File: src/rtl/register_file.sv
// register_file: DEPTH x WIDTH storage bank with one synchronous write port, two combinational
// read ports, optional write bypass, optional hardwired-zero entry 0 and a sequenced clear sweep.
module register_file #(
    parameter int WIDTH = 16,
    parameter int DEPTH = 8,
    parameter int BYPASS = 0,
    parameter int ZERO_REG = 0,
    localparam int AW = $clog2(DEPTH)
) (
    input  logic             clk,
    input  logic             rst_n,
    input  logic             we,
    input  logic [AW-1:0]    waddr,
    input  logic [WIDTH-1:0] wdata,
    input  logic [AW-1:0]    raddr_a,
    input  logic [AW-1:0]    raddr_b,
    output logic [WIDTH-1:0] rdata_a,
    output logic [WIDTH-1:0] rdata_b,
    input  logic             clr,
    output logic             busy
);
    typedef enum logic {IDLE, CLEAR} state_t;
    state_t state, state_n;
    logic [AW-1:0] cnt, cnt_n;
    logic [WIDTH-1:0] mem [DEPTH];
    logic wr_ok, last;
    // an address is live when it maps to a real entry that is not the hardwired zero
    function automatic logic ok(input logic [AW-1:0] a);
        return 32'(a) < DEPTH && !(ZERO_REG != 0 && a == '0);
    endfunction
    assign last = cnt == AW'(DEPTH - 1);
    assign wr_ok = we && state == IDLE && !clr && ok(waddr);
    assign rdata_a = !ok(raddr_a) ? '0 : (BYPASS != 0 && wr_ok && raddr_a == waddr) ? wdata : mem[raddr_a];
    assign rdata_b = !ok(raddr_b) ? '0 : (BYPASS != 0 && wr_ok && raddr_b == waddr) ? wdata : mem[raddr_b];
    always_ff @(posedge clk or negedge rst_n) begin
        if (!rst_n) begin
            state <= IDLE;
            cnt <= '0;
        end else begin
            state <= state_n;
            cnt <= cnt_n;
        end
    end
    always_comb begin
        state_n = state == IDLE ? (clr ? CLEAR : IDLE) : (last ? IDLE : CLEAR);
        cnt_n = state == CLEAR && !last ? cnt + AW'(1) : '0;
    end
    always_comb busy = state == CLEAR;
    always_ff @(posedge clk or negedge rst_n) begin
        if (!rst_n) begin
            for (int i = 0; i < DEPTH; i++) mem[i] <= '0;
        end else if (state == CLEAR) begin
            mem[cnt] <= '0;
        end else if (wr_ok) begin
            mem[waddr] <= wdata;
        end
    end
endmodule

File: config.mk
export PLATFORM = ihp-sg13g2
export DESIGN_NAME = register_file
export DESIGN_NICKNAME = d
export VERILOG_FILES = /design/src/rtl/register_file.sv
export SDC_FILE = /design/constraint.sdc
export NUM_CORES = 1
export LEC_CHECK = 0
export ABC_AREA = 1
export BUFFER_PORTS_ARGS = -buffer_cell sg13g2_buf_2
export CAP_MARGIN = 5
export CORE_MARGIN = 20
export CORE_UTILIZATION = 26
export CTS_CLUSTER_SIZE = 4
export DETAILED_ROUTE_END_ITERATION = 10
export GPL_ROUTABILITY_DRIVEN = 0
export GPL_TIMING_DRIVEN = 0
export PLACE_DENSITY = 0.52
export SLEW_MARGIN = 10
export SYNTH_ARGS = -nofsm -noshare
export SYNTH_HDL_FRONTEND = slang
export SYNTH_SLANG_ARGS = --single-unit
File: constraint.sdc
create_clock -name clk -period 0.8 [get_ports clk]
set_input_delay 0.04 -clock clk [delete_from_list [all_inputs] [get_ports clk]]
set_output_delay 0.04 -clock clk [all_outputs]
set_load 0.1 [all_outputs]
Word-level counts from Yosys, hierarchy flattened:

Cells that the tools add are included.

* $add $sub $neg: 1
* magnitude comparators: 6
* equal/unequal tests: 1
* muxes and demuxes: 17
* bitwise logic cells: 7
* reductions and logical operators: 8

Operators by type and width (number)
* $mux W128: 2
* $and A128 B128 Y128: 1
* $bwmux W128: 1
* $not A128 Y128: 1
* $bmux W16 S3: 2
* $demux W16 S3: 2
* $mux W16: 6
* $ge A4 B4 Y1 const B: 4
* $not A3 Y4: 4
* $lt A4 B1 Y1 const B: 2
* $logic_and A1 B1 Y1: 5
* $add A3 B1 Y3 const B: 1
* $eq A3 B3 Y1 const B: 1
* $mux W1: 3
* $mux W3: 1
* $logic_not A1 Y1: 2
* $reduce_bool A2 Y1: 1
* $not A1 Y1: 1

* bits in registers: 132
* input bits: 29
* output and inout bits: 33
* logic and storage cells: 50

Longest topological paths before layout:

Gate-level depths: netlist of run 1.

* depth after elaboration: 8
* gate-level depth with buffers: 11
* depth with buffers taken out: 8

Worst setup path before layout of run 1:

OpenSTA, ideal clock, no wires.

* path kind: register -> register
* start point: register state, in the netlist busy
* end point: register mem[101] (netlist name)
* library setup time: 122 ps
* arrival: 1186 ps
* required time: 678 ps
* path slack: -508 ps
* stages on the path, launching flop included: 7
* buffers on the path: 3
* clock period less this slack: 1308 ps
* cell sequence: dfrbpq_1 > buf_4 > buf_2 > nand3_1 > nand2_2 > buf_2 > o21ai_1

* word-level cells in the longest chain between the ends: 4
* elaborated cells on any way between the ends: 5
* those cells by class: mux: 1; bitwise: 1; reduce/logical: 3

RTL lines
* start, declared: RTL line 23 `state_t state, state_n;`
* start signal, assigned: RTL line 40 `state <= state_n;`
* $not A1 Y1
* $logic_and A1 B1 Y1 (2 in a row): RTL line 32 `assign wr_ok = we && state == IDLE && !clr && ok(waddr);`
* $reduce_bool A2 Y1 (no line)
* end signal, assigned by index: RTL line 55 `mem[waddr] <= wdata;`
* end, declared: RTL line 25 `logic [WIDTH-1:0] mem [DEPTH];`

Several ways; a longest one is shown, not always the timed one.
A chain may end at the register's enable or synchronous reset.

Worst setup path after layout of run 1:

* start point: input raddr_b[1]
* end point: output rdata_b[14]

* word-level cells in the longest chain between the ends: 4

RTL lines
* start, declared: RTL line 16 `input logic [AW-1:0] raddr_b,`
* $not A3 Y4 (not written as such): RTL line 34 `assign rdata_b = !ok(raddr_b) ? '0 : (BYPASS != 0 && wr_ok && raddr_b == waddr) ? wdata : mem[raddr_b];`
* $bmux W16 S3: RTL line 34
* $mux W16 (not written as such) (2 in a row): RTL line 34
* end, declared: RTL line 18 `output logic [WIDTH-1:0] rdata_b,`

Every way passes these cells. The select of a mux whose other input is x is not followed.

==> results of run 1 <==
[cell usage in the layout, fill, tap and decap left out, drive strengths merged]
master / count
nand2: 1022
nand3: 153
inv: 171
dlygate4sd3: 18
o21ai: 69
buf: 532
nand2b: 96
nor2: 7
dfrbpq: 132
nor3: 4
a21oi: 5
[power groups by stage]
stage	Combinational, mW	Clock [mW]	Sequential [mW]
6_report	19.2	8.68	12.5
5_1_grt	20.3	9.05	12.6
4_1_cts	17.2	8.69	12.4
3_5_place_dp	11.3	0	12.2
3_3_place_gp	10.3	0	12.2
2_1_floorplan	7.60	0	12.0
[layer usage]
layer,GRT usage (%),vias up,part of all wire (%)
Metal5,0.0805,-,0.32
Metal4,1.23,18,9.8
Metal3,13.7,699,40
Metal2,23.4,6143,49
Metal1,-,6323,-
[final cells by class]
class                   count  area share (%)
plain buffers             108            7.28
clock buffers              49            5.07
clock inverters             4          0.0734
inverters                 167            4.86
multi-input cells        1356            40.9
flip-flops and latches    132            22.5
repair buffers            393            19.3
[registers in the layout (all words and copies together) (netlist names)]
| register | cells |
|---|---|
| busy | 1 |
| cnt | 3 |
| mem | 128 |
[cells by family (layout without fill, tap and decap cells)]
| group | after synthesis | count (layout) | share of synthesized area, % |
|---|---|---|---|
| AND/OR/NAND/NOR | 1282 | 1282 | 51.3 |
| buffers and inverters | 279 | 721 | 11.5 |
| flip-flops | 132 | 132 | 33.6 |
| AO/OA/AOI/OAI | 74 | 74 | 3.60 |
[what timing repair did]
item	in CTS	in global routing
hold buffers	18	0
endpoints found under the hold margin	45	0
resized for setup	787	221
pin swaps	191	133
setup buffers	158	62
endpoints found under the setup margin	181	172
[metrics by stage]
step | area (sq um) | hold slack [ns] | TNS [ns] | worst slack [ns] | util [%]
2_1_floorplan | 20000 | 0.137 | -25.52 | -0.216 | -
3_5_place_dp | 21300 | 0.219 | -133.41 | -0.893 | 29.2
5_1_grt | 29700 | 0.0235 | -53.36 | -0.407 | 40.7
3_3_place_gp | 20500 | 0.214 | -210.88 | -1.38 | 28.1
6_report | 29700 | 0.0262 | -42.30 | -0.337 | 40.7
4_1_cts | 28100 | 0.00364 | -41.81 | -0.340 | 38.6
[worst max-delay path by stage]
stage | endpoint | cells after the start
floorplan | mem[117] | 8
global placement | mem[114] | 1
detailed placement | mem[69] | 10
CTS | rdata_b[14] | 7
global route | rdata_b[15] | 7
finish | rdata_b[14] | 7
[worst min-delay path, stage by stage]
cell and delay, ns:
buf_8 0.06, nor3_2 0.10, nand2_2 0.05, nand2_2 0.05
nand2_2 0.03, nand2_2 0.03
==> impl_metrics.yaml, run 1 <==
sta:
  slew_violations: 0
  worst_slew_pin_slew_ns: 0.372
  drv_fanout: 1
  hold_violations: 0
  fmax_mhz: 880
  finClkSkew_ns: 0.00593
  setup_viol: 165
  slew_headroom_pct: 85.2
  rsz0062_at_grt: "yes"
  finalCriticalPeriod_ns: 1.14
  period_share_pct: 142
  layout_setup_ws_ns: -0.337
power_and_ir_drop:
  p_sw_share_pct: 33.4
  ir_drop_mv: 77.0
  clkPwrFrac_pct: 21.5
  intPower_mw: 26.9
  totalPowerFinal_mw: 40.4
  p_sw_mw: 13.5
  pwr-share-comb_pct: 47.6
  power.leakage_nw: 2960
  power.density_nw_per_um2: 1360
  share_seq_of_total_power_pct: 30.9
run_status:
  violations: "fanout limit, setup timing"
  status: "finished, violations left"
worst_hold_path:
  hold_path_class: "input port to flop"
  hold_end: "mem[85]"
  min_from: "waddr[0]"
  whs_path_depth: 6
place:
  dp_cells: 1931
  post-dp-hpwl_um: 54400
  portBuffers: 52
die:
  die_width_um: 312
  die_area_sq_um: 97400
  die_h_um: 312
  ios: 62
  core_sq_um: 72900
  rows: 71
  tapCellCount: 0
  initial_utilization_pct: 26.4
worst_setup_path:
  critPathBufInv: 5
  crit_type: "input port to output pin"
  crit_arrival_ns: 1.10
  worstPathRequired_ns: 0.76
  crit_start: "raddr_b[1]"
  cp_max_fo: 8
  slowest_delay_ns: 0.21
  crit_path_cell_trace: "buf_1, inv_1, buf_1, buf_2, nand2_2, nand2_2, buf_8"
  reg2reg_slack_ns: -0.31
  crit_path_start_kind: "input port"
  crit_slowest_cell: "inv_1"
  reg2reg_from: "busy"
  cpLargestDelayFamily: "buffers and inverters"
  cp-end-kind: "output pin"
  reg2reg_to: "mem[112]"
  r2r_cells: 10
routing:
  vias: 13183
  drtIter0Drc: 1000
  dr_wl_metal3_um: 28900
  routed_via_density: 5.97
  drc: 0
  first_pass_iters: 6
  drt.antenna.violating_nets: 0
  wl_metal2_um: 35400
  routed_wl_um: 71500
  post_drt_wl_per_cell_um: 32.4
  wl_metal4_um: 7010
cts:
  cts_tree: "built"
  cts_made_buffers: 49
  clk_path_buf_depth: 3
  clock_latency_ns: 0.38
  cts_sinks: 132
  root_buffer: "buf_8"
  clk_pin_slew_worst_paths_ns: 0.03
  htreeDepth: 5
synthesis:
  yosysWarnings: 1
  synth_largest_area_cell: "nand2_1"
  synth_area_per_cell_sq_um: 10.9
  ys_seq_area_share_pct: 33.6
  yosysMostFrequentCell: "nand2_1"
  synth_cell_type_count: 20
  synth_nets: 1796
  ys_ff_latch: 132
  synthFlopType: "dfrbpq_1"
  ys_top_cells_by_area: "nand2_1, dfrbpq_1, nand3_1"
  synthTopCellsByCount: "nand2_1, nand3_1, inv_1, dfrbpq_1, nand2b_1"
  syn_inst: 1767
  synth.cell_area_sq_um: 19300
  synth_top_cell_area_share_pct: 37.4
finish:
  multi_input_area_sq_um: 12100
  n_antenna_cell: 0
  fin_nets: 2236
  drive_above_1_share_pct: 47.3
  syn2layout_area_growth_pct: 54.0
  fillers: 4652
  register_area_sq_um: 6680
  finalNonFillerCells: 2209
grt:
  grt_overflow: 0
  grt_max_degree: 17
  antenna_found_initial: 0
  first_global_vias: 12497
  grt_first_pass_wirelength_um: 100000
  grt.total_usage_pct: 9.33
run:
  cap_violations: 0
(Power assumes the default switching activity.)
==> inputs of run 2 (changes only) <==
- HOLD_SLACK_MARGIN: unset -> 0.06
==> impl_metrics.yaml, run 2 (synthesized netlist as in run 1, its figures left out) <==
routing:
  first_pass_iters: 5
  routed_wl_um: 72100
  drtIter0Drc: 998
  drc: 0
  wl_metal2_um: 35900
  vias: 13157
  wl_metal4_um: 7160
  post_drt_wl_per_cell_um: 32.5
  drt.antenna.violating_nets: 0
  routed_via_density: 5.93
  dr_wl_metal3_um: 28800
power_and_ir_drop:
  p_sw_share_pct: 33.3
  pwr-share-comb_pct: 47.9
  intPower_mw: 27.1
  p_sw_mw: 13.5
  power.density_nw_per_um2: 1360
  clkPwrFrac_pct: 21.4
  share_seq_of_total_power_pct: 30.7
  power.leakage_nw: 2950
  ir_drop_mv: 77.2
finish:
  multi_input_area_sq_um: 12100
  final_cell_mix: "nand2_1, nand2_2, buf_1, nand3_1, buf_8"
  syn2layout_area_growth_pct: 55.3
  n_antenna_cell: 0
  register_area_sq_um: 6680
  fillers: 4626
  fin_nets: 2246
  regMostFlops: "mem"
  largest_reg_flops: 128
  drive_above_1_share_pct: 46.8
  layout_commonest_cell: "nand2_1"
sta:
  layout_setup_ws_ns: -0.347
  slew_violations: 0
  finClkSkew_ns: 0.00540
  finalCriticalPeriod_ns: 1.15
  holdWs_ns: 0.0992
  worst_slew_pin_slew_ns: 0.300
  fmax_mhz: 872
  setup_viol: 165
  slew_headroom_pct: 88.0
  period_share_pct: 143
  drv_fanout: 1
  rsz0062_at_grt: "yes"
  hold_violations: 0
worst_setup_path:
  crit_slowest_cell: "inv_1"
  slowest_delay_ns: 0.21
  crit_path_start_kind: "input port"
  cp_max_fo: 8
  crit_path_cell_trace: "buf_1, inv_1, buf_1, buf_2, nand2_2, nand2_2, buf_8"
  crit_start: "raddr_b[1]"
  crit_type: "input port to output pin"
  worstPathRequired_ns: 0.76
  cpLargestDelayFamily: "buffers and inverters"
  reg2reg_from: "busy"
  cp-end-kind: "output pin"
  crit_arrival_ns: 1.11
  critPathBufInv: 5
cts:
  htreeDepth: 5
  root_buffer: "buf_8"
  clk_path_buf_depth: 3
  cts_tree: "built"
  cts_made_buffers: 49
  clock_latency_ns: 0.38
  clk_pin_slew_worst_paths_ns: 0.02
  cts_sinks: 132
die:
  ios: 62
  die_area_sq_um: 97400
  tapCellCount: 0
  core_sq_um: 72900
  rows: 71
  initial_utilization_pct: 26.4
  die_width_um: 312
  die_h_um: 312
grt:
  grt_max_degree: 17
  grt_first_pass_wirelength_um: 101000
  antenna_found_initial: 0
  grt_overflow: 0
  grt.total_usage_pct: 9.41
  first_global_vias: 12564
run:
  cap_violations: 0
place:
  post-dp-hpwl_um: 54400
  portBuffers: 52
  pre_cts_ws_ns: -0.893
run_status:
  violations: "fanout limit, setup timing"
  status: "finished, violations left"
worst_hold_path:
  hold_path_class: "input port to async pin"
[run 2: worst paths after layout]
path / end / slack [ns] / cells after the start
hold / removal: mem[98] / 0.1 / 2
hold reg to reg: cnt[0] / 0.29 / 1
setup reg to reg: mem[124] / -0.31 / 10
min in group clk: mem[83] / 0.10 / 7
max in group asynchronous: mem[112] / 0.04 / 4
setup / recovery: rdata_b[14] / -0.35 / 7
[run 2: repair_timing]
item	in CTS	in global routing
setup endpoints to repair	181	172
resized for setup	787	216
hold endpoints to repair	100	0
hold buffers	28	0
pin swaps	191	119
setup buffers	158	62
[run 2: power groups by stage]
| stage | Clock, mW | Sequential (mW) | Combinational, mW |
|---|---|---|---|
| global route | 9.05 | 12.6 | 20.6 |
| CTS | 8.69 | 12.4 | 17.2 |
| floorplan | 0 | 12.0 | 7.60 |
| finish | 8.70 | 12.5 | 19.5 |
| detailed placement | 0 | 12.2 | 11.3 |
| global placement | 0 | 12.2 | 10.3 |
[run 2: layout make-up]
class	count	area share, %
buffer	108	7.29
inverter	167	4.79
clock inverter	4	0.0728
sequential	132	22.3
clock buffer	49	5.03
timing repair buffer	403	20.1
multi-input combinational	1356	40.4
[run 2: through the flow]
step | instances | total power [mW] | instance area [sq um] | setup TNS, ns | utilization (%)
after global routing | 2219 | 42.2 | 29900 | -53.56 | 41.0
after detailed placement | 1931 | 23.5 | 21300 | -133.41 | 29.2
after CTS | 2164 | 38.4 | 28300 | -41.82 | 38.8
after global placement | 1819 | 22.5 | 20500 | -210.88 | 28.1
after floorplan | 1767 | 19.6 | 20000 | -25.52 | -
final | 2219 | 40.7 | 29900 | -42.92 | 41.0
[run 2: per-layer routing]
metal	part of all wire (%)	track usage, %	vias up
Metal1	-	-	6343
Metal5	0.32	0.0805	-
Metal2	50	23.5	6114
Metal3	40	13.8	684
Metal4	9.9	1.46	16
==> inputs of run 3 (changes only) <==
- PLACE_DENSITY: 0.52 -> 0.53
==> impl_metrics.yaml, run 3 (synthesized netlist as in run 1, its figures left out) <==
place:
  post_dp_cell_area_sq_um: 21300
  portBuffers: 52
  post-dp-hpwl_um: 53800
  dp_cells: 1931
worst_setup_path:
  crit_type: "flop to output pin"
  crit_arrival_ns: 1.09
  crit_slowest_cell: "dfrbpq_2"
  reg2reg_to: "mem[126]"
  crit_path_start_kind: "flop"
  r2r_cells: 10
  cpLargestDelayFamily: "simple AND/OR/NAND/NOR gates"
  worst_path_most_repeated_cell: "nand2_2"
  worstPathRequired_ns: 0.76
  reg2reg_slack_ns: -0.31
  reg2reg_from: "busy"
  cp_max_fo: 2
  critPathBufInv: 2
  slowest_delay_ns: 0.20
  crit_path_cell_trace: "inv_4, nand2_2, nand3_1, nand2_1, nand2_2, nand2_2, buf_8"
  cp-end-kind: "output pin"
routing:
  dr_wl_metal3_um: 28800
  wl_metal4_um: 8330
  drc: 0
  vias: 13239
  first_pass_iters: 5
  wl_metal2_um: 34400
  routed_wl_um: 71700
  post_drt_wl_per_cell_um: 33.3
  drtIter0Drc: 915
  drt.antenna.violating_nets: 0
  routed_via_density: 6.15
sta:
  drv_fanout: 1
  period_share_pct: 142
  worst_slew_pin_slew_ns: 0.295
  fmax_mhz: 882
  slew_headroom_pct: 88.2
  holdWs_ns: 0.0676
  rsz0062_at_grt: "yes"
  slew_violations: 0
  setup_viol: 165
  finClkSkew_ns: 0.0101
  finalCriticalPeriod_ns: 1.13
  layout_setup_ws_ns: -0.333
  hold_violations: 0
  setup_tns_ns: -41.34
power_and_ir_drop:
  power.leakage_nw: 2980
  power.density_nw_per_um2: 1370
  ir_drop_mv: 37.2
  totalPowerFinal_mw: 40.3
die:
  ios: 62
  die_h_um: 312
  rows: 71
  die_width_um: 312
  initial_utilization_pct: 26.4
  die_area_sq_um: 97400
  tapCellCount: 0
  core_sq_um: 72900
finish:
  final_cell_mix: "nand2_1, nand2_2, nand3_1, buf_1, buf_8"
  syn2layout_area_growth_pct: 52.4
  layout_commonest_cell: "nand2_1"
  n_antenna_cell: 0
  finalNonFillerCells: 2153
  fin_area_sq_um: 29300
  drive_above_1_share_pct: 48.5
  regMostFlops: "mem"
  largest_reg_flops: 128
  fin_nets: 2180
cts:
  cts_tree: "built"
  cts_made_buffers: 49
  clk_path_buf_depth: 3
  cts_sinks: 132
  root_buffer: "buf_8"
  clk_pin_slew_worst_paths_ns: 0.03
  htreeDepth: 5
  clock_latency_ns: 0.38
grt:
  grt.total_usage_pct: 9.36
  grt_first_pass_wirelength_um: 100000
  grt_max_degree: 17
  first_global_vias: 12264
  grt_overflow: 0
  antenna_found_initial: 0
run_status:
  violations: "fanout limit, setup timing"
  status: "finished, violations left"
worst_hold_path:
  hold_path_class: "input port to async pin"
run:
  cap_violations: 0
run 3: cell count changes in the layout (fill, tap and decap cells not counted), sizes merged:
cell and delta:
buf -60, dlygate4sd3 -6
run 3: cell type report:
type | count | area [sq um]
fillers | 4652 | 43600
multi-input cells | 1356 | 12100
flip-flops and latches | 132 | 6680
repair buffers | 341 | 5590
plain buffers | 104 | 1990
clock buffers | 49 | 1500
inverters | 167 | 1410
clock inverters | 4 | 21.8
run 3: how the worst max path moves through the flow:
stage / startpoint / end / depth (start not counted)
floorplan: busy / mem[117] / 8
global route: mem[119] / rdata_a[7] / 7
CTS: mem[126] / rdata_a[14] / 7
finish: mem[15] / rdata_b[15] / 7
detailed placement: busy / mem[69] / 10
global placement: rst_n / mem[10] / 1
run 3: per-stage QoR:
stage	utilization, %	setup slack (ns)
after floorplan	-	-0.216
after global placement	28.1	-1.37
after detailed placement	29.2	-0.916
after CTS	38.7	-0.331
after global routing	40.2	-0.411
final	40.2	-0.333
run 3: timing repair:
| action | 4_1_cts | 5_1_grt |
|---|---|---|
| pin swaps | 199 | 123 |
| hold buffers | 22 | 0 |
| hold endpoints to repair | 85 | 0 |
| gates resized for setup | 797 | 245 |
| endpoints found under the setup margin | 174 | 177 |
| setup buffers | 131 | 34 |
| cloned | 0 | 0 |
run 3: per-layer routing:
metal,share of wire [%],track usage (%),vias to the layer above
Metal1,-,-,6210
Metal2,48,23.5,6197
Metal3,40,13.7,816
Metal4,12,1.51,16
Metal5,0.21,0,-
run 3: power by group:
group          switching (mW)  internal (mW)
clock network            2.83           5.95
registers               0.966           11.6
logic                    9.68           9.28
